`src/rtl/lc3b_types.sv`:
```
// Shared LC-3b front-end types: machine word, fetch FSM state, queue entry.
// Latency: n/a (types only).
// Backpressure: n/a.
package lc3b_types;

  typedef logic [15:0] lc3b_word;

  typedef enum logic [0:0] {
    FETCH   = 1'b0,
    DISCARD = 1'b1
  } fetch_state_t;

  typedef struct packed {
    lc3b_word pc;
    lc3b_word instr;
  } fetch_entry_t;

endpackage

```
`src/rtl/fetch_queue_if.sv`:
```
// Fetch stage bus: instruction-cache request/response, redirect, decode queue.
// Latency: n/a (wiring only).
// Backpressure: decode throttles through iq_deq; the cache stalls by delaying icache_resp.
// Ports (master = fetch_queue side):
//   icache_read/icache_address out, icache_resp/icache_rdata in,
//   redirect/redirect_pc in, iq_deq in, iq_valid/iq_instr/iq_pc/iq_count out.
interface fetch_queue_if #(
  parameter int DEPTH = 8
);
  import lc3b_types::*;

  localparam int CW = $clog2(DEPTH) + 1;

  logic          icache_read;
  lc3b_word      icache_address;
  logic          icache_resp;
  lc3b_word      icache_rdata;
  logic          redirect;
  lc3b_word      redirect_pc;
  logic          iq_deq;
  logic          iq_valid;
  lc3b_word      iq_instr;
  lc3b_word      iq_pc;
  logic [CW-1:0] iq_count;

  modport master (
    output icache_read, icache_address,
    input  icache_resp, icache_rdata,
    input  redirect, redirect_pc,
    input  iq_deq,
    output iq_valid, iq_instr, iq_pc, iq_count
  );

  modport slave (
    input  icache_read, icache_address,
    output icache_resp, icache_rdata,
    output redirect, redirect_pc,
    output iq_deq,
    input  iq_valid, iq_instr, iq_pc, iq_count
  );

endinterface

```
`src/rtl/fetch_fifo.sv`:
```
// Generic DEPTH-entry FIFO of fetch entries with synchronous flush.
// Latency: a push at edge N is visible at the head after edge N (no bypass).
// Backpressure: push ignored when full, pop ignored when empty; flush wins over both.
// Ports: clk, rst_n; push/wdata, pop, flush in; rdata (head), full, empty, count out.
module fetch_fifo
  import lc3b_types::*;
#(
  parameter int DEPTH = 8
) (
  input  logic                     clk,
  input  logic                     rst_n,
  input  logic                     push,
  input  fetch_entry_t             wdata,
  input  logic                     pop,
  input  logic                     flush,
  output fetch_entry_t             rdata,
  output logic                     full,
  output logic                     empty,
  output logic [$clog2(DEPTH):0]   count
);

  localparam int AW = $clog2(DEPTH);
  localparam int CW = AW + 1;

  logic [AW-1:0] head_q, head_d;
  logic [AW-1:0] tail_q, tail_d;
  logic [CW-1:0] count_q, count_d;
  fetch_entry_t  mem_q [DEPTH];

  logic push_ok;
  logic pop_ok;

  assign full    = (count_q == CW'(DEPTH));
  assign empty   = (count_q == '0);
  assign push_ok = push && !full;
  assign pop_ok  = pop && !empty;

  always_comb begin
    head_d  = head_q;
    tail_d  = tail_q;
    count_d = count_q;
    if (flush) begin
      head_d  = '0;
      tail_d  = '0;
      count_d = '0;
    end else begin
      // DEPTH is a power of two, so pointer overflow is the modulo wrap.
      if (push_ok) tail_d = tail_q + AW'(1);
      if (pop_ok)  head_d = head_q + AW'(1);
      count_d = count_q + {{AW{1'b0}}, push_ok} - {{AW{1'b0}}, pop_ok};
    end
  end

  always_ff @(posedge clk or negedge rst_n) begin
    if (!rst_n) begin
      head_q  <= '0;
      tail_q  <= '0;
      count_q <= '0;
    end else begin
      head_q  <= head_d;
      tail_q  <= tail_d;
      count_q <= count_d;
    end
  end

  // Storage needs no reset: the head is only meaningful while count != 0.
  always_ff @(posedge clk) begin
    if (push_ok && !flush) mem_q[tail_q] <= wdata;
  end

  assign rdata = mem_q[head_q];
  assign count = count_q;

endmodule

```
`src/rtl/fetch_queue.sv`:
```
// Instruction fetch stage: owns the fetch PC, issues one cache read at a time, queues results.
// Latency: response at edge N is at the queue head after edge N; next request rises one cycle later.
// Backpressure: no request is issued while the queue is full; redirect flushes and drops stale data.
// Ports: clk, rst_n; bus (fetch_queue_if.master) carrying the cache, redirect and decode signals.
module fetch_queue
  import lc3b_types::*;
#(
  parameter int       DEPTH    = 8,
  parameter lc3b_word RESET_PC = 16'h0000
) (
  input  logic             clk,
  input  logic             rst_n,
  fetch_queue_if.master    bus
);

  fetch_state_t state_q, state_d;
  lc3b_word     pc_q, pc_d;
  lc3b_word     addr_q, addr_d;
  logic         req_q, req_d;

  logic         push;
  logic         pop;
  logic         start;
  logic         fifo_full;
  logic         fifo_empty;
  fetch_entry_t fifo_wdata;
  fetch_entry_t fifo_rdata;
  logic [$clog2(DEPTH):0] fifo_count;

  // ---------------- FSM: state register ----------------
  always_ff @(posedge clk or negedge rst_n) begin
    if (!rst_n) state_q <= FETCH;
    else        state_q <= state_d;
  end

  // ---------------- FSM: next state ----------------
  always_comb begin
    state_d = state_q;
    unique case (state_q)
      // A redirect with the old request still pending must wait it out;
      // if the response lands in the redirect cycle it is simply dropped.
      FETCH:   if (bus.redirect && req_q && !bus.icache_resp) state_d = DISCARD;
      DISCARD: if (bus.icache_resp) state_d = FETCH;
      default: state_d = FETCH;
    endcase
  end

  // ---------------- FSM: outputs ----------------
  always_comb begin
    push  = 1'b0;
    start = 1'b0;
    pop   = bus.iq_deq && !bus.redirect;
    unique case (state_q)
      FETCH: begin
        push  = req_q && bus.icache_resp && !bus.redirect;
        // Issue is decided from registered state only; a redirect this
        // cycle would change pc, so hold off one cycle.
        start = !req_q && !fifo_full && !bus.redirect;
      end
      DISCARD: begin
        push  = 1'b0;
        start = 1'b0;
      end
      default: begin
        push  = 1'b0;
        start = 1'b0;
      end
    endcase
  end

  // ---------------- PC and request datapath ----------------
  always_comb begin
    pc_d = pc_q;
    if (bus.redirect)  pc_d = {bus.redirect_pc[15:1], 1'b0};
    else if (push)     pc_d = pc_q + 16'd2;

    req_d = req_q;
    if (start)                req_d = 1'b1;
    else if (bus.icache_resp) req_d = 1'b0;

    // The address is latched at issue so it stays put through DISCARD
    // even though pc already holds the redirect target.
    addr_d = start ? pc_q : addr_q;
  end

  always_ff @(posedge clk or negedge rst_n) begin
    if (!rst_n) begin
      pc_q   <= RESET_PC;
      addr_q <= RESET_PC;
      req_q  <= 1'b0;
    end else begin
      pc_q   <= pc_d;
      addr_q <= addr_d;
      req_q  <= req_d;
    end
  end

  // ---------------- Instruction queue ----------------
  always_comb begin
    fifo_wdata       = '0;
    fifo_wdata.pc    = addr_q;
    fifo_wdata.instr = bus.icache_rdata;
  end

  fetch_fifo #(
    .DEPTH (DEPTH)
  ) u_fifo (
    .clk   (clk),
    .rst_n (rst_n),
    .push  (push),
    .wdata (fifo_wdata),
    .pop   (pop),
    .flush (bus.redirect),
    .rdata (fifo_rdata),
    .full  (fifo_full),
    .empty (fifo_empty),
    .count (fifo_count)
  );

  assign bus.icache_read    = req_q;
  assign bus.icache_address = addr_q;
  assign bus.iq_valid       = !fifo_empty;
  assign bus.iq_instr       = fifo_rdata.instr;
  assign bus.iq_pc          = fifo_rdata.pc;
  assign bus.iq_count       = fifo_count;

endmodule

```
`src/flat_wrapper.sv`:
```
// flat-port wrapper written by rule: the top's interface ports become plain ports
module fetch_queue_flat import lc3b_types::*;
#(
  parameter int       DEPTH    = 8,
  parameter lc3b_word RESET_PC = 16'h0000
)
  (clk, rst_n, bus_icache_read, bus_icache_address, bus_icache_resp, bus_icache_rdata, bus_redirect, bus_redirect_pc, bus_iq_deq, bus_iq_valid, bus_iq_instr, bus_iq_pc, bus_iq_count);
  fetch_queue_if #(.DEPTH(DEPTH)) bus_i ();
  input  logic clk;
  input  logic rst_n;
  output wire logic [$bits(bus_i.icache_read)-1:0] bus_icache_read;
  output wire logic [$bits(bus_i.icache_address)-1:0] bus_icache_address;
  input wire logic [$bits(bus_i.icache_resp)-1:0] bus_icache_resp;
  input wire logic [$bits(bus_i.icache_rdata)-1:0] bus_icache_rdata;
  input wire logic [$bits(bus_i.redirect)-1:0] bus_redirect;
  input wire logic [$bits(bus_i.redirect_pc)-1:0] bus_redirect_pc;
  input wire logic [$bits(bus_i.iq_deq)-1:0] bus_iq_deq;
  output wire logic [$bits(bus_i.iq_valid)-1:0] bus_iq_valid;
  output wire logic [$bits(bus_i.iq_instr)-1:0] bus_iq_instr;
  output wire logic [$bits(bus_i.iq_pc)-1:0] bus_iq_pc;
  output wire logic [$bits(bus_i.iq_count)-1:0] bus_iq_count;
  assign bus_icache_read = bus_i.icache_read;
  assign bus_icache_address = bus_i.icache_address;
  assign bus_i.icache_resp = bus_icache_resp;
  assign bus_i.icache_rdata = bus_icache_rdata;
  assign bus_i.redirect = bus_redirect;
  assign bus_i.redirect_pc = bus_redirect_pc;
  assign bus_i.iq_deq = bus_iq_deq;
  assign bus_iq_valid = bus_i.iq_valid;
  assign bus_iq_instr = bus_i.iq_instr;
  assign bus_iq_pc = bus_i.iq_pc;
  assign bus_iq_count = bus_i.iq_count;
  fetch_queue #(.DEPTH(DEPTH), .RESET_PC(RESET_PC)) u_core (.clk(clk), .rst_n(rst_n), .bus(bus_i));
endmodule
```
`config.mk`:
```
export PLATFORM = asap7
export DESIGN_NAME = fetch_queue_flat
export DESIGN_NICKNAME = d
export VERILOG_FILES = /design/src/rtl/lc3b_types.sv /design/src/rtl/fetch_queue_if.sv /design/src/rtl/fetch_fifo.sv /design/src/rtl/fetch_queue.sv /design/src/flat_wrapper.sv
export SDC_FILE = /design/constraint.sdc
export NUM_CORES = 1
export LEC_CHECK = 0
export ABC_CLOCK_PERIOD_IN_PS = 465
export BUFFER_PORTS_ARGS = -buffer_cell BUFx4_ASAP7_75t_R
export CORE_MARGIN = 1.5
export CORE_UTILIZATION = 40
export CORNER = TC
export DETAILED_ROUTE_END_ITERATION = 8
export GPL_TIMING_DRIVEN = 0
export SLEW_MARGIN = 25
export SYNTH_ARGS = -nofsm -noshare
export SYNTH_HDL_FRONTEND = slang
export SYNTH_SLANG_ARGS = --single-unit
```
`constraint.sdc`:
```
# times in ps, capacitances in fF
create_clock -name clk -period 465 [get_ports clk]
set_clock_uncertainty 5 [all_clocks]
set_input_delay 69.75 -clock clk [delete_from_list [all_inputs] [get_ports clk]]
set_output_delay 69.75 -clock clk [all_outputs]
set_load 1 [all_outputs]
```
-- Word level (Yosys, flattened, before mapping)
Memory sizes are Yosys's and may differ from the RTL's.
Cells that the tools add are included.
- muxes and demuxes: 16
- reductions and logical operators: 20
- bitwise gates (word level): 1
- equality and inequality tests: 1
- add/subtract/negate cells: 5
- operators by type and width (kind ; count):
    $mux 16 ; 2
    $add 16x2->16 const B ; 1
    $mux 3 ; 4
    $logic_and 1x1->1 ; 10
    $reduce_bool 2->1 ; 4
    $add 3x1->3 const B ; 2
    $mux 1 ; 6
    $pmux 1 s2 ; 3
    $logic_not 1->1 ; 5
    $add 4x1->4 ; 1
    $eq 4x4->1 const B ; 1
    $logic_not 4->1 ; 1
    $mux 4 ; 1
    $sub 4x1->4 ; 1
    $not 1->1 ; 1
- memory bits (writable): 256
- bits in registers: 44
- logic and storage cells: 51
- input bits: 37
- output and inout port bits: 54
- memories kept: 1
- memories (memory ; depth ; bits a word ; read ports ; clocked after Yosys merged registers in ; wr ports ; RTL line ; RTL):
    u_core.u_fifo.mem_q ; 8 ; 32 ; 1 ; 0 ; 1 ; fetch_fifo.sv:28 ; fetch_entry_t mem_q [DEPTH];

-- Logic depth before layout (Yosys ltp)
Gate-level depths: netlist of the first run.
- depth after elaboration: 7
- gate-level depth with buffers: 9
- depth with buffers taken out: 8

-- Hierarchy
From an unflattened synthesis of the first run, not the netlist that was laid out.
- cell total of the unflattened synthesis: 1812
- area, all modules: 224.007 um^2
- modules (own cells, without submodules) (module ; instances ; cells an instance ; sequential area each (um^2) ; area each (um^2)):
    fetch_fifo ; 1 ; 1632 ; 78.440 ; 198.157
    fetch_queue ; 1 ; 180 ; 12.131 ; 25.850

-- Worst setup path before layout of the first run
Ideal clock, no wire load.
- path kind: reg-to-reg
- from: reg u_core.u_fifo.count_q[2] (netlist: u_core.u_fifo.count[2])
- to: reg u_core.u_fifo.count_q[2] (netlist: u_core.u_fifo.count[2])
- setup time: 18.8 ps
- cell stages (with the launch flop): 9
- data arrival time: 319.8 ps
- path buffers: 0
- setup slack: 121.4 ps
- clock period less this slack: 343.6 ps
- required time: 441.2 ps
- cells stage by stage: DFFASRHQNx1 > AND4x1 > OR3x1 > AND3x1 > OAI21x1 > FAx1 > XNOR2x2 > XNOR2x2 > AND2x2
- word-level cells in the longest chain between the ends: 6
- elaborated cells between the ends (all ways): 9
- classes of those cells: add/sub (2); eq/ne (1); mux (1); reduce/logical (5)
- RTL lines (element ; RTL line ; RTL):
    start, declared ; fetch_fifo.sv:27 ; logic [CW-1:0] count_q, count_d;
    start signal, assigned ; fetch_fifo.sv:62 ; count_q <= count_d;
    $eq 4x4->1 ; fetch_fifo.sv:33 ; assign full = (count_q == CW'(DEPTH));
    $logic_not 1->1 ; fetch_fifo.sv:35 ; assign push_ok = push && !full;
    $logic_and 1x1->1 ; fetch_fifo.sv:35 ;
    $add 4x1->4 ; fetch_fifo.sv:50 ; count_d = count_q + {{AW{1'b0}}, push_ok} - {{AW{1'b0}}, pop_ok};
    $sub 4x1->4 * ; fetch_fifo.sv:50 ;
    $mux 4 * ; fetch_fifo.sv:42 ; if (flush) begin
    net u_core.u_fifo.count_d[2] ; fetch_fifo.sv:27 ;
Mark *: on every way through the listed nets, which the timed path passes. The rest lies on a longest branch.
A chain may end at the register's enable or synchronous reset.

-- Worst setup path in the final report of the first run
- from: reg u_core.u_fifo.head_q[0]
- to: out bus_iq_pc[14]
- word-level cells in the longest chain between the ends: 1
- RTL lines (element ; RTL line ; RTL):
    start, declared ; fetch_fifo.sv:25 ; logic [AW-1:0] head_q, head_d;
    start signal, assigned ; fetch_fifo.sv:56 ; head_q <= '0;
    start signal, assigned ; fetch_fifo.sv:60 ; head_q <= head_d;
    $mem_v2 8x32 ; n/a ;
    end, declared ; flat_wrapper.sv:20 ; output wire logic [$bits(bus_i.iq_pc)-1:0] bus_iq_pc;
No other way between the ends.

==> results.sh, run 1 <==
export IMPL_run_status="complete, no violations"
export IMPL_final_period_minus_worst_setup_slack_ps=457
export IMPL_floorplan_io_pins=91
export IMPL_place_congestion=0.570
export IMPL_tritoncts="done"
export IMPL_final_layout_setup_total_negative_slack_ps=0
export IMPL_worst_path_max_delay_cell="DFFASRHQNx1_ASAP7_75t_R"
export IMPL_ys_flop_type="DFFHQNx1_ASAP7_75t_R"
export IMPL_netlist_cell_type_count=37
export IMPL_first_global_vias=12400
export IMPL_worst_path_buf_inv=3
export IMPL_post_drt_via_cell_ratio=7.45
export IMPL_peakVddDrop_mv=4.30
export IMPL_maxClockFrequency_ghz=2.19
export IMPL_share_comb_of_total_power=0.381
export IMPL_drive_above_1_share=0.347
export IMPL_postSynth_asyncResetShare=0.145
export IMPL_seq_power_share=0.391
export IMPL_hp_class="primary input to asynchronous set/reset pin"
export IMPL_numCtsBuffers=18
export IMPL_die_y_microns=25.3
export IMPL_place_worst_setup_slack_ps=77.7
export IMPL_layout_setup_ws_ps=7.92
export IMPL_internal_power_mw=1.84
export IMPL_worst_slew_pin_transition_ps=118
export IMPL_sequential_area_share_after_synthesis=0.443
export IMPL_fp_dieArea_sq_um=641
export IMPL_drv_max_cap_violation_count=0
export IMPL_grt_overflow_total=0
export IMPL_drt_iter0_drc=235
export IMPL_flow_area_growth_from_synthesis_pct=11.8
export IMPL_start_kind="flop"
export IMPL_worst_setup_path_type="flop to primary output"
export IMPL_clock_tree_buffer_depth=3
export IMPL_setup_violations=0
export IMPL_slew_violations=0
export IMPL_grt_setup_unrepaired="no"
export IMPL_power_per_cell_area_nw_per_um2=11800
export IMPL_placedCellCount=1859
export IMPL_worst_path_dominant_cell_family="buffers and inverters"
export IMPL_cts_clk_slew_worst_paths_ps=15
export IMPL_finalHoldViolations=0
export IMPL_row_count=82
export IMPL_postLayoutCellArea_sq_um=223
export IMPL_design_core_area_sq_um=494
export IMPL_total_switching_power_uw=780
export IMPL_initial_utilization=0.404
export IMPL_synth_largest_type_area_fraction=0.363
export IMPL_switching_share=0.297
export IMPL_num_antenna_cells=0
export IMPL_timing_critical_path_arrival_ps=382
export IMPL_ys_warn_count=1
export IMPL_synth_top_cells_by_area="DFFHQNx1_ASAP7_75t_R (36%), NAND2x1_ASAP7_75t_R (10%), AO21x1_ASAP7_75t_R (8.9%)"
export IMPL_finish_net_count=1756
export IMPL_crit_path_cell_trace="BUFx2, BUFx2, OA211x2, OR3x1, OA21x2, BUFx4"
export IMPL_dr_pass1_iters=4
export IMPL_fin_cells=1894
export IMPL_cts_setup_buffers=0
export IMPL_clock_latency_ps=87
export IMPL_globalRouteTotalUtil=0.0884
export IMPL_final_antenna_net_count=0
export IMPL_drc=0
export IMPL_avgRoutedWirePerCell_microns=2.54
export IMPL_routed_wl_mm=4.81
export IMPL_power_frac_clock=0.228
export IMPL_pin_count_of_the_biggest_net_entering_global_routing=43
export IMPL_critPathMostFrequentCell="BUFx2_ASAP7_75t_R"
export IMPL_post_synth_cell_area_avg_sq_um=0.127
export IMPL_leakage_nw=205
export IMPL_synth_top_area_cell="DFFHQNx1_ASAP7_75t_R"
export IMPL_worstPathMaxFanout=10
export IMPL_totalPowerFinal_mw=2.62
export IMPL_vias=14100
export IMPL_synth_seq_cells=290
export IMPL_dpl_cell_area_sq_um=215
export IMPL_cts_sinks=290
export IMPL_cts_root_buffer_cell="BUFx8_ASAP7_75t_R"
export IMPL_detailedPlacementHpwl_mm=3.43
export IMPL_post_route_period_util=0.983
export IMPL_synthesis_area_sq_um=199
export IMPL_grt_pass1_wl_mm=7.16
export IMPL_slew_headroom=0.632
export IMPL_cp_data_required_time_ps=390
export IMPL_die_width_microns=25.3
export IMPL_critical_path_max_stage_delay_ps=75
export IMPL_synthesis_instances=1566
export IMPL_setup_worst_path_end_class="primary output"
export IMPL_cts_htree_levels=1
export IMPL_io_buffer_count=87
[Yosys cell counts, drive strengths merged (2+ instances only)]
cell,n
AOI21,2
AO21,212
NAND2,234
XNOR2,5
DFFHQN,248
NOR2,97
AND5,5
AND4,7
BUF,115
OR5,8
OR3,42
OA211,96
AO32,5
AND3,11
OAI21,6
AND2,75
DFFASRHQN,42
OA21,169
XOR2,3
OR4,9
INV,166
[cells in the final DEF, fill, tap and decap left out, drive strengths merged]
cell / instances
AO32: 5
NOR2: 97
AO22: 1
INV: 169
AND2: 75
OR5: 8
AO21: 212
DFFASRHQN: 42
OAI21: 6
TIEHI: 42
AOI221: 1
OA211: 96
NAND2: 234
OR3: 42
NOR3: 1
OA21: 169
AOI21: 2
AO221: 1
BUF: 234
OR4: 9
OR2: 1
AND5: 5
AND3: 11
DFFHQN: 248
FA: 1
TIELO: 2
NAND3: 1
XNOR2: 5
AND4: 7
XOR2: 3
[stage by stage]
step | hold slack [ps] | utilization
floorplan | 43.6 | -
global placement | 60.4 | 0.435
detailed placement | 60.2 | 0.435
CTS | 3.74 | 0.451
global route | 3.33 | 0.451
finish | 4.27 | 0.451
[path summary, 6_finish.rpt]
kind	cells past startpoint	startpoint	to	slack (ps)
max	6	u_core.u_fifo.head_q[0]	bus_iq_pc[14]	8
min	2	rst_n	u_core.u_fifo.count[2]	4
max reg2reg	8	u_core.u_fifo.count[2]	u_core.u_fifo.count[2]	96
min reg2reg	2	u_core.u_fifo.mem_q[2][19]	u_core.u_fifo.mem_q[2][19]	61
max in group asynchronous	2	rst_n	u_core.bus.icache_address[6]	410
min in group clk	3	bus_redirect_pc[7]	u_core.pc_q[7]	7
[final cells by class]
cell class,instances,area [sq um]
buffer,115,9.32
clock buffer,29,7.38
clock inverter,3,0.219
fill,2494,271
inverter,166,7.29
multi-input combinational,993,94.7
sequential,290,88.2
tap,164,4.78
tie,44,1.92
timing repair buffer,90,9.10
[logic make-up after synthesis]
kind of cell / share of synthesized area
buffers and inverters: 0.0820
AND/OR/NAND/NOR: 0.221
flip-flops: 0.443
other: 0.000439
XOR/XNOR: 0.00644
adder cells (fa/ha/maj): 0.00102
AO/OA/AOI/OAI: 0.246
[registers in the layout, summed over array words and instances, names as in the netlist]
| signal | flops |
|---|---|
| u_core.bus.icache_read | 1 |
| u_core.u_fifo.mem_q | 248 |
| u_core.state_q | 1 |
| u_core.bus.icache_address | 15 |
| u_core.u_fifo.tail_q | 3 |
| u_core.u_fifo.count | 4 |
| u_core.u_fifo.head_q | 3 |
| u_core.pc_q | 15 |
[power by group through the flow]
stage / registers (mW) / clock network (mW) / logic (mW)
after floorplan: 1.04 / 0 / 0.730
after global placement: 1.05 / 0 / 0.999
after detailed placement: 1.05 / 0 / 1.01
after CTS: 1.03 / 0.605 / 1.01
after global routing: 1.03 / 0.626 / 1.05
final: 1.03 / 0.599 / 0.998
[repair_timing]
action,CTS,global route
hold endpoints to repair,44,0
pin swaps,0,0
hold buffers,3,0
gates resized for setup,3,12
endpoints found under the setup margin,12,26
[layer usage]
| layer | vias to the layer above | GRT usage | wire length (microns) |
|---|---|---|---|
| M7 | - | 0 | 0 |
| M6 | 0 | 0 | 0 |
| M5 | 0 | 0.0112 | 74 |
| M4 | 74 | 0.0188 | 407 |
| M3 | 735 | 0.181 | 2320 |
| M2 | 7886 | 0.218 | 2020 |
| M1 | 5413 | - | - |
No activity file was read; power rests on OpenSTA's default activity.
==> run 2, diff against run 1 <==
--- a/config.mk
+++ b/config.mk
@@ -10,6 +10,7 @@
 export CORE_MARGIN = 1.5
 export CORE_UTILIZATION = 40
 export CORNER = TC
+export CTS_BUF_LIST = BUFx2_ASAP7_75t_R BUFx4_ASAP7_75t_R BUFx8_ASAP7_75t_R
 export DETAILED_ROUTE_END_ITERATION = 8
 export GPL_TIMING_DRIVEN = 0
 export SLEW_MARGIN = 25
==> run 2 against run 1 <==
Effect of this change:
- via count increased by 0.94%
- count of clock-buffer cells in the layout increased by 34
- clock power increased by 9.2%
- sequential cell count unchanged
- non-clock buffer count decreased by 2
- cell count increased by 1.7%
- largest cell class unchanged
==> results.sh, run 2 (synthesis results as in run 1) <==
export IMPL_routed_m2_length_mm=2.03
export IMPL_layout_setup_ws_ps=10.7
export IMPL_final_period_minus_worst_setup_slack_ps=454
export IMPL_detailedPlacementHpwl_mm=3.43
export IMPL_routed_wl_m4_microns=420
export IMPL_slew_headroom=0.631
export IMPL_cts_root_buffer_cell="BUFx8_ASAP7_75t_R"
export IMPL_dpl_cell_area_sq_um=215
export IMPL_post_drt_via_cell_ratio=7.39
export IMPL_placedCellCount=1859
export IMPL_clock_tree_buffer_depth=3
export IMPL_worst_path_dominant_cell_family="buffers and inverters"
export IMPL_peakVddDrop_mv=3.06
export IMPL_hp_class="primary input to asynchronous set/reset pin"
export IMPL_drv_max_cap_violation_count=0
export IMPL_first_global_vias=12600
export IMPL_num_antenna_cells=0
export IMPL_final_seq_area_sq_um=88.2
export IMPL_io_buffer_count=87
export IMPL_avgRoutedWirePerCell_microns=2.54
export IMPL_grt_setup_unrepaired="yes"
export IMPL_place_worst_setup_slack_ps=77.7
export IMPL_fp_dieArea_sq_um=641
export IMPL_drt_iter0_drc=314
export IMPL_row_count=82
export IMPL_dr_pass1_iters=4
export IMPL_run_status="complete, no violations"
export IMPL_timing_critical_path_arrival_ps=380
export IMPL_largest_register="u_core.u_fifo.mem_q"
export IMPL_worst_path_max_delay_cell="DFFASRHQNx1_ASAP7_75t_R"
export IMPL_power_per_cell_area_nw_per_um2=11900
export IMPL_worst_path_buf_inv=4
export IMPL_final_antenna_net_count=0
export IMPL_post_route_period_util=0.977
export IMPL_clock_latency_ps=85
export IMPL_die_y_microns=25.3
export IMPL_place_congestion=0.570
export IMPL_setup_worst_path_end_class="primary output"
export IMPL_worstPathMaxFanout=10
export IMPL_cts_sinks=290
export IMPL_finalHoldViolations=0
export IMPL_die_width_microns=25.3
export IMPL_critical_path_max_stage_delay_ps=54
export IMPL_largest_register_ffs=248
export IMPL_cp_data_required_time_ps=390
export IMPL_crit_path_cell_trace="BUFx2, BUFx2, BUFx2, NOR2x1, AO21x1, AO21x1, OA21x2, BUFx4"
export IMPL_fin_cells=1926
export IMPL_totalPowerFinal_mw=2.68
export IMPL_worst_slew_pin_transition_ps=118
export IMPL_worst_setup_path_type="flop to primary output"
export IMPL_final_common_cell="DFFHQNx1_ASAP7_75t_R"
export IMPL_setup_violations=0
export IMPL_postLayoutCellArea_sq_um=225
export IMPL_maxClockFrequency_ghz=2.20
export IMPL_design_core_area_sq_um=494
export IMPL_crit_cells=8
export IMPL_multiInputGateArea_sq_um=94.7
export IMPL_cts_htree_levels=2
export IMPL_floorplan_io_pins=91
export IMPL_routed_wl_mm=4.89
export IMPL_critPathMostFrequentCell="BUFx2_ASAP7_75t_R"
export IMPL_finish_net_count=1774
export IMPL_drive_above_1_share=0.358
export IMPL_fill_cells=2521
export IMPL_numCtsBuffers=38
export IMPL_slew_violations=0
export IMPL_pin_count_of_the_biggest_net_entering_global_routing=43
export IMPL_timing_reg2reg_worst_path_depth=8
export IMPL_final_cell_mix="DFFHQNx1_ASAP7_75t_R (248), NAND2x1_ASAP7_75t_R (234), AO21x1_ASAP7_75t_R (203), OA21x2_ASAP7_75t_R (169), INVx1_ASAP7_75t_R (165)"
export IMPL_initial_utilization=0.404
export IMPL_grt_overflow_total=0
export IMPL_globalRouteTotalUtil=0.0902
export IMPL_drc=0
export IMPL_start_kind="flop"
export IMPL_flow_area_growth_from_synthesis_pct=12.8
export IMPL_route_m3_wl_mm=2.34
export IMPL_leakage_nw=206
export IMPL_tritoncts="done"
export IMPL_vias=14200
export IMPL_grt_pass1_wl_mm=7.24
export IMPL_cts_clk_slew_worst_paths_ps=16
## run 2: timing repair
item	4_1_cts	5_1_grt
hold buffers	1	0
setup buffers	0	0
pin swaps	0	0
endpoints found under the hold margin	27	0
setup endpoints to repair	2	26
resized for setup	2	5
## run 2: stage by stage
stage	hold slack, ps	TNS [ps]	utilization
floorplan	43.6	0	-
finish	7.46	0	0.455
detailed placement	60.2	0	0.435
global route	2.75	-18.0	0.455
CTS	4.08	0	0.455
global placement	60.4	0	0.435
## run 2: routing by layer
metal	GRT usage	vias to the layer above	part of all wire
M7	0	-	0
M6	0	0	0
M5	0.0142	0	0.019
M4	0.0238	106	0.086
M3	0.181	719	0.48
M2	0.219	7953	0.42
M1	-	5463	-
## run 2: path summary, 6_finish.rpt
check / slack [ps] / from / end
worst max-delay path: 11 / u_core.u_fifo.head_q[1] / bus_iq_pc[15]
worst min-delay path: 7 / rst_n / u_core.u_fifo.count[1]
worst max register to register: 95 / u_core.u_fifo.count[2] / u_core.u_fifo.count[2]
worst min register to register: 61 / u_core.u_fifo.mem_q[2][19] / u_core.u_fifo.mem_q[2][19]
max in group asynchronous: 405 / rst_n / u_core.pc_q[10]
min in group clk: 8 / bus_redirect_pc[6] / u_core.pc_q[6]
## run 2: report_power, final
part	internal [mW]	total, mW	switching [mW]	leakage (nW)
Clock	0.383	0.654	0.271	12.8
Combinational	0.579	0.998	0.419	131
Sequential	0.932	1.03	0.0957	62.2
Total	1.89	2.68	0.785	206
## run 2: area by class of cell
type	instances	share of cell area
multi-input combinational	993	0.421
sequential	290	0.393
clock buffer	63	0.0424
buffer	115	0.0408
timing repair buffer	88	0.0398
inverter	166	0.0324
tap	164	0.0213
tie	44	0.00856
clock inverter	3	0.00104
==> run 3, diff against run 2 <==
--- a/config.mk
+++ b/config.mk
@@ -7,7 +7,7 @@
 export LEC_CHECK = 0
 export ABC_CLOCK_PERIOD_IN_PS = 465
 export BUFFER_PORTS_ARGS = -buffer_cell BUFx4_ASAP7_75t_R
-export CORE_MARGIN = 1.5
+export CORE_MARGIN = 1
 export CORE_UTILIZATION = 40
 export CORNER = TC
 export CTS_BUF_LIST = BUFx2_ASAP7_75t_R BUFx4_ASAP7_75t_R BUFx8_ASAP7_75t_R
==> run 3 against run 2 <==
Effect of this change:
- combinational power fell by 0.4%
- design area barely moved
- hold slack improved by 1.3 ps
- total power increased by 0.29%
- global-route usage increased by 0.77 points
- maximum frequency is 1.4% lower
- clock power increased by 2%
- critical endpoint is now bus_iq_pc[13]
- highest routed layer is now M7
==> results.sh, run 3 (synthesis results as in run 1) <==
export IMPL_finish_net_count=1774
export IMPL_worst_slew_pin_transition_ps=116
export IMPL_first_global_vias=12700
export IMPL_timing_critical_path_arrival_ps=386
export IMPL_initial_utilization=0.405
export IMPL_slew_headroom=0.636
export IMPL_setup_worst_path_end_class="primary output"
export IMPL_final_common_cell="DFFHQNx1_ASAP7_75t_R"
export IMPL_dr_pass1_iters=6
export IMPL_final_cell_mix="DFFHQNx1_ASAP7_75t_R (248), NAND2x1_ASAP7_75t_R (234), AO21x1_ASAP7_75t_R (203), OA21x2_ASAP7_75t_R (169), INVx1_ASAP7_75t_R (165)"
export IMPL_setup_violations=0
export IMPL_avgRoutedWirePerCell_microns=2.50
export IMPL_largest_register_ffs=248
export IMPL_finalHoldViolations=0
export IMPL_layout_setup_ws_ps=4.11
export IMPL_cts_clk_slew_worst_paths_ps=15
export IMPL_io_buffer_count=87
export IMPL_clock_latency_ps=83
export IMPL_design_core_area_sq_um=493
export IMPL_multiInputGateArea_sq_um=94.7
export IMPL_fill_cells=2570
export IMPL_power_frac_clock=0.248
export IMPL_cts_sinks=290
export IMPL_flow_area_growth_from_synthesis_pct=12.9
export IMPL_drive_above_1_share=0.358
export IMPL_run_status="complete, no violations"
export IMPL_cts_root_buffer_cell="BUFx8_ASAP7_75t_R"
export IMPL_worstPathMaxFanout=10
export IMPL_dpl_cell_area_sq_um=215
export IMPL_drt_iter0_drc=300
export IMPL_tritoncts="done"
export IMPL_cts_htree_levels=2
export IMPL_pin_count_of_the_biggest_net_entering_global_routing=43
export IMPL_grt_overflow_total=0
export IMPL_num_antenna_cells=0
export IMPL_place_congestion=0.565
export IMPL_globalRouteTotalUtil=0.0978
export IMPL_vias=14100
export IMPL_row_count=82
export IMPL_routed_wl_mm=4.81
export IMPL_leakage_nw=206
export IMPL_drc=0
export IMPL_final_period_minus_worst_setup_slack_ps=461
export IMPL_grt_setup_unrepaired="yes"
export IMPL_fin_cells=1927
export IMPL_cp_data_required_time_ps=390
export IMPL_switching_share=0.292
export IMPL_drv_max_cap_violation_count=0
export IMPL_timing_rr_start="u_core.u_fifo.count[2]"
export IMPL_placedCellCount=1859
export IMPL_die_y_microns=24.3
export IMPL_post_drt_via_cell_ratio=7.34
export IMPL_power_per_cell_area_nw_per_um2=11900
export IMPL_floorplan_io_pins=91
export IMPL_worst_setup_path_type="flop to primary output"
export IMPL_final_layout_setup_total_negative_slack_ps=0
export IMPL_final_core_util=0.457
export IMPL_slew_violations=0
export IMPL_maxClockFrequency_ghz=2.17
export IMPL_numCtsBuffers=38
export IMPL_postLayoutCellArea_sq_um=225
export IMPL_peakVddDrop_mv=3.14
export IMPL_totalPowerFinal_mw=2.69
export IMPL_detailedPlacementHpwl_mm=3.38
export IMPL_share_comb_of_total_power=0.370
export IMPL_total_switching_power_uw=783
export IMPL_clock_tree_buffer_depth=3
export IMPL_hold_worst_slack_ps=8.75
export IMPL_seq_power_share=0.382
export IMPL_hp_class="primary input to asynchronous set/reset pin"
export IMPL_grt_pass1_wl_mm=7.16
export IMPL_place_worst_setup_slack_ps=77.7
export IMPL_final_antenna_net_count=0
export IMPL_fp_dieArea_sq_um=592
export IMPL_start_kind="flop"
export IMPL_post_route_period_util=0.991
export IMPL_internal_power_mw=1.90
export IMPL_final_seq_area_sq_um=88.2
export IMPL_die_width_microns=24.3
export IMPL_critical_path_startpoint="u_core.u_fifo.head_q[1]"
export IMPL_largest_register="u_core.u_fifo.mem_q"
==> run 3: changes by cell type in the layout (fill, tap and decap cells not counted), sizes merged <==
| cell | delta |
|---|---|
| INV | +3 |
| BUF | -2 |
==> run 3: cell type report <==
cell class                 count  area share
buffer                       115      0.0404
clock buffer                  61      0.0429
clock inverter                 6     0.00168
inverter                     166      0.0323
multi-input combinational    993       0.421
sequential                   290       0.392
tap                          164      0.0213
tie                           44     0.00855
timing repair buffer          88      0.0398
==> run 3: repair_timing <==
action                                 4_1_cts  5_1_grt
setup endpoints to repair                    2       26
gates resized for setup                      2        0
setup buffers                                0        0
endpoints found under the hold margin       20        0
hold buffers                                 1        0
==> run 3: per-layer routing <==
metal,up-vias,global-route usage,wire [microns]
M3,723,0.193,2250
M4,109,0.0255,411
M7,-,0.00104,5
M5,2,0.0186,117
M6,2,0,0
M1,5464,-,-
M2,7846,0.240,2030
==> run 3: final timing paths <==
kind / end / slack [ps] / cells after the start
hold reg to reg: u_core.u_fifo.mem_q[4][28] / 61 / 2
max in group asynchronous: u_core.pc_q[1] / 407 / 2
setup / recovery: bus_iq_pc[13] / 4 / 8
setup reg to reg: u_core.u_fifo.count[2] / 96 / 8
hold / removal: u_core.u_fifo.count[1] / 9 / 2
min in group clk: u_core.pc_q[6] / 10 / 2
==> run 3: power groups by stage <==
stage	Clock [mW]	Combinational (mW)	Sequential, mW
global route	0.700	1.05	1.03
global placement	0	0.997	1.05
detailed placement	0	1.00	1.05
CTS	0.674	1.00	1.03
floorplan	0	0.730	1.04
finish	0.666	0.994	1.03
==> run 3: critical path, stage by stage (launching register included) <==
cell	delay [ps]
DFFASRHQNx1_ASAP7_75t_R	53
BUFx2_ASAP7_75t_R	28
BUFx2_ASAP7_75t_R	39
BUFx2_ASAP7_75t_R	50
NAND2x1_ASAP7_75t_R	13
OA211x2_ASAP7_75t_R	36
OR3x1_ASAP7_75t_R	34
OA21x2_ASAP7_75t_R	21
BUFx4_ASAP7_75t_R	26
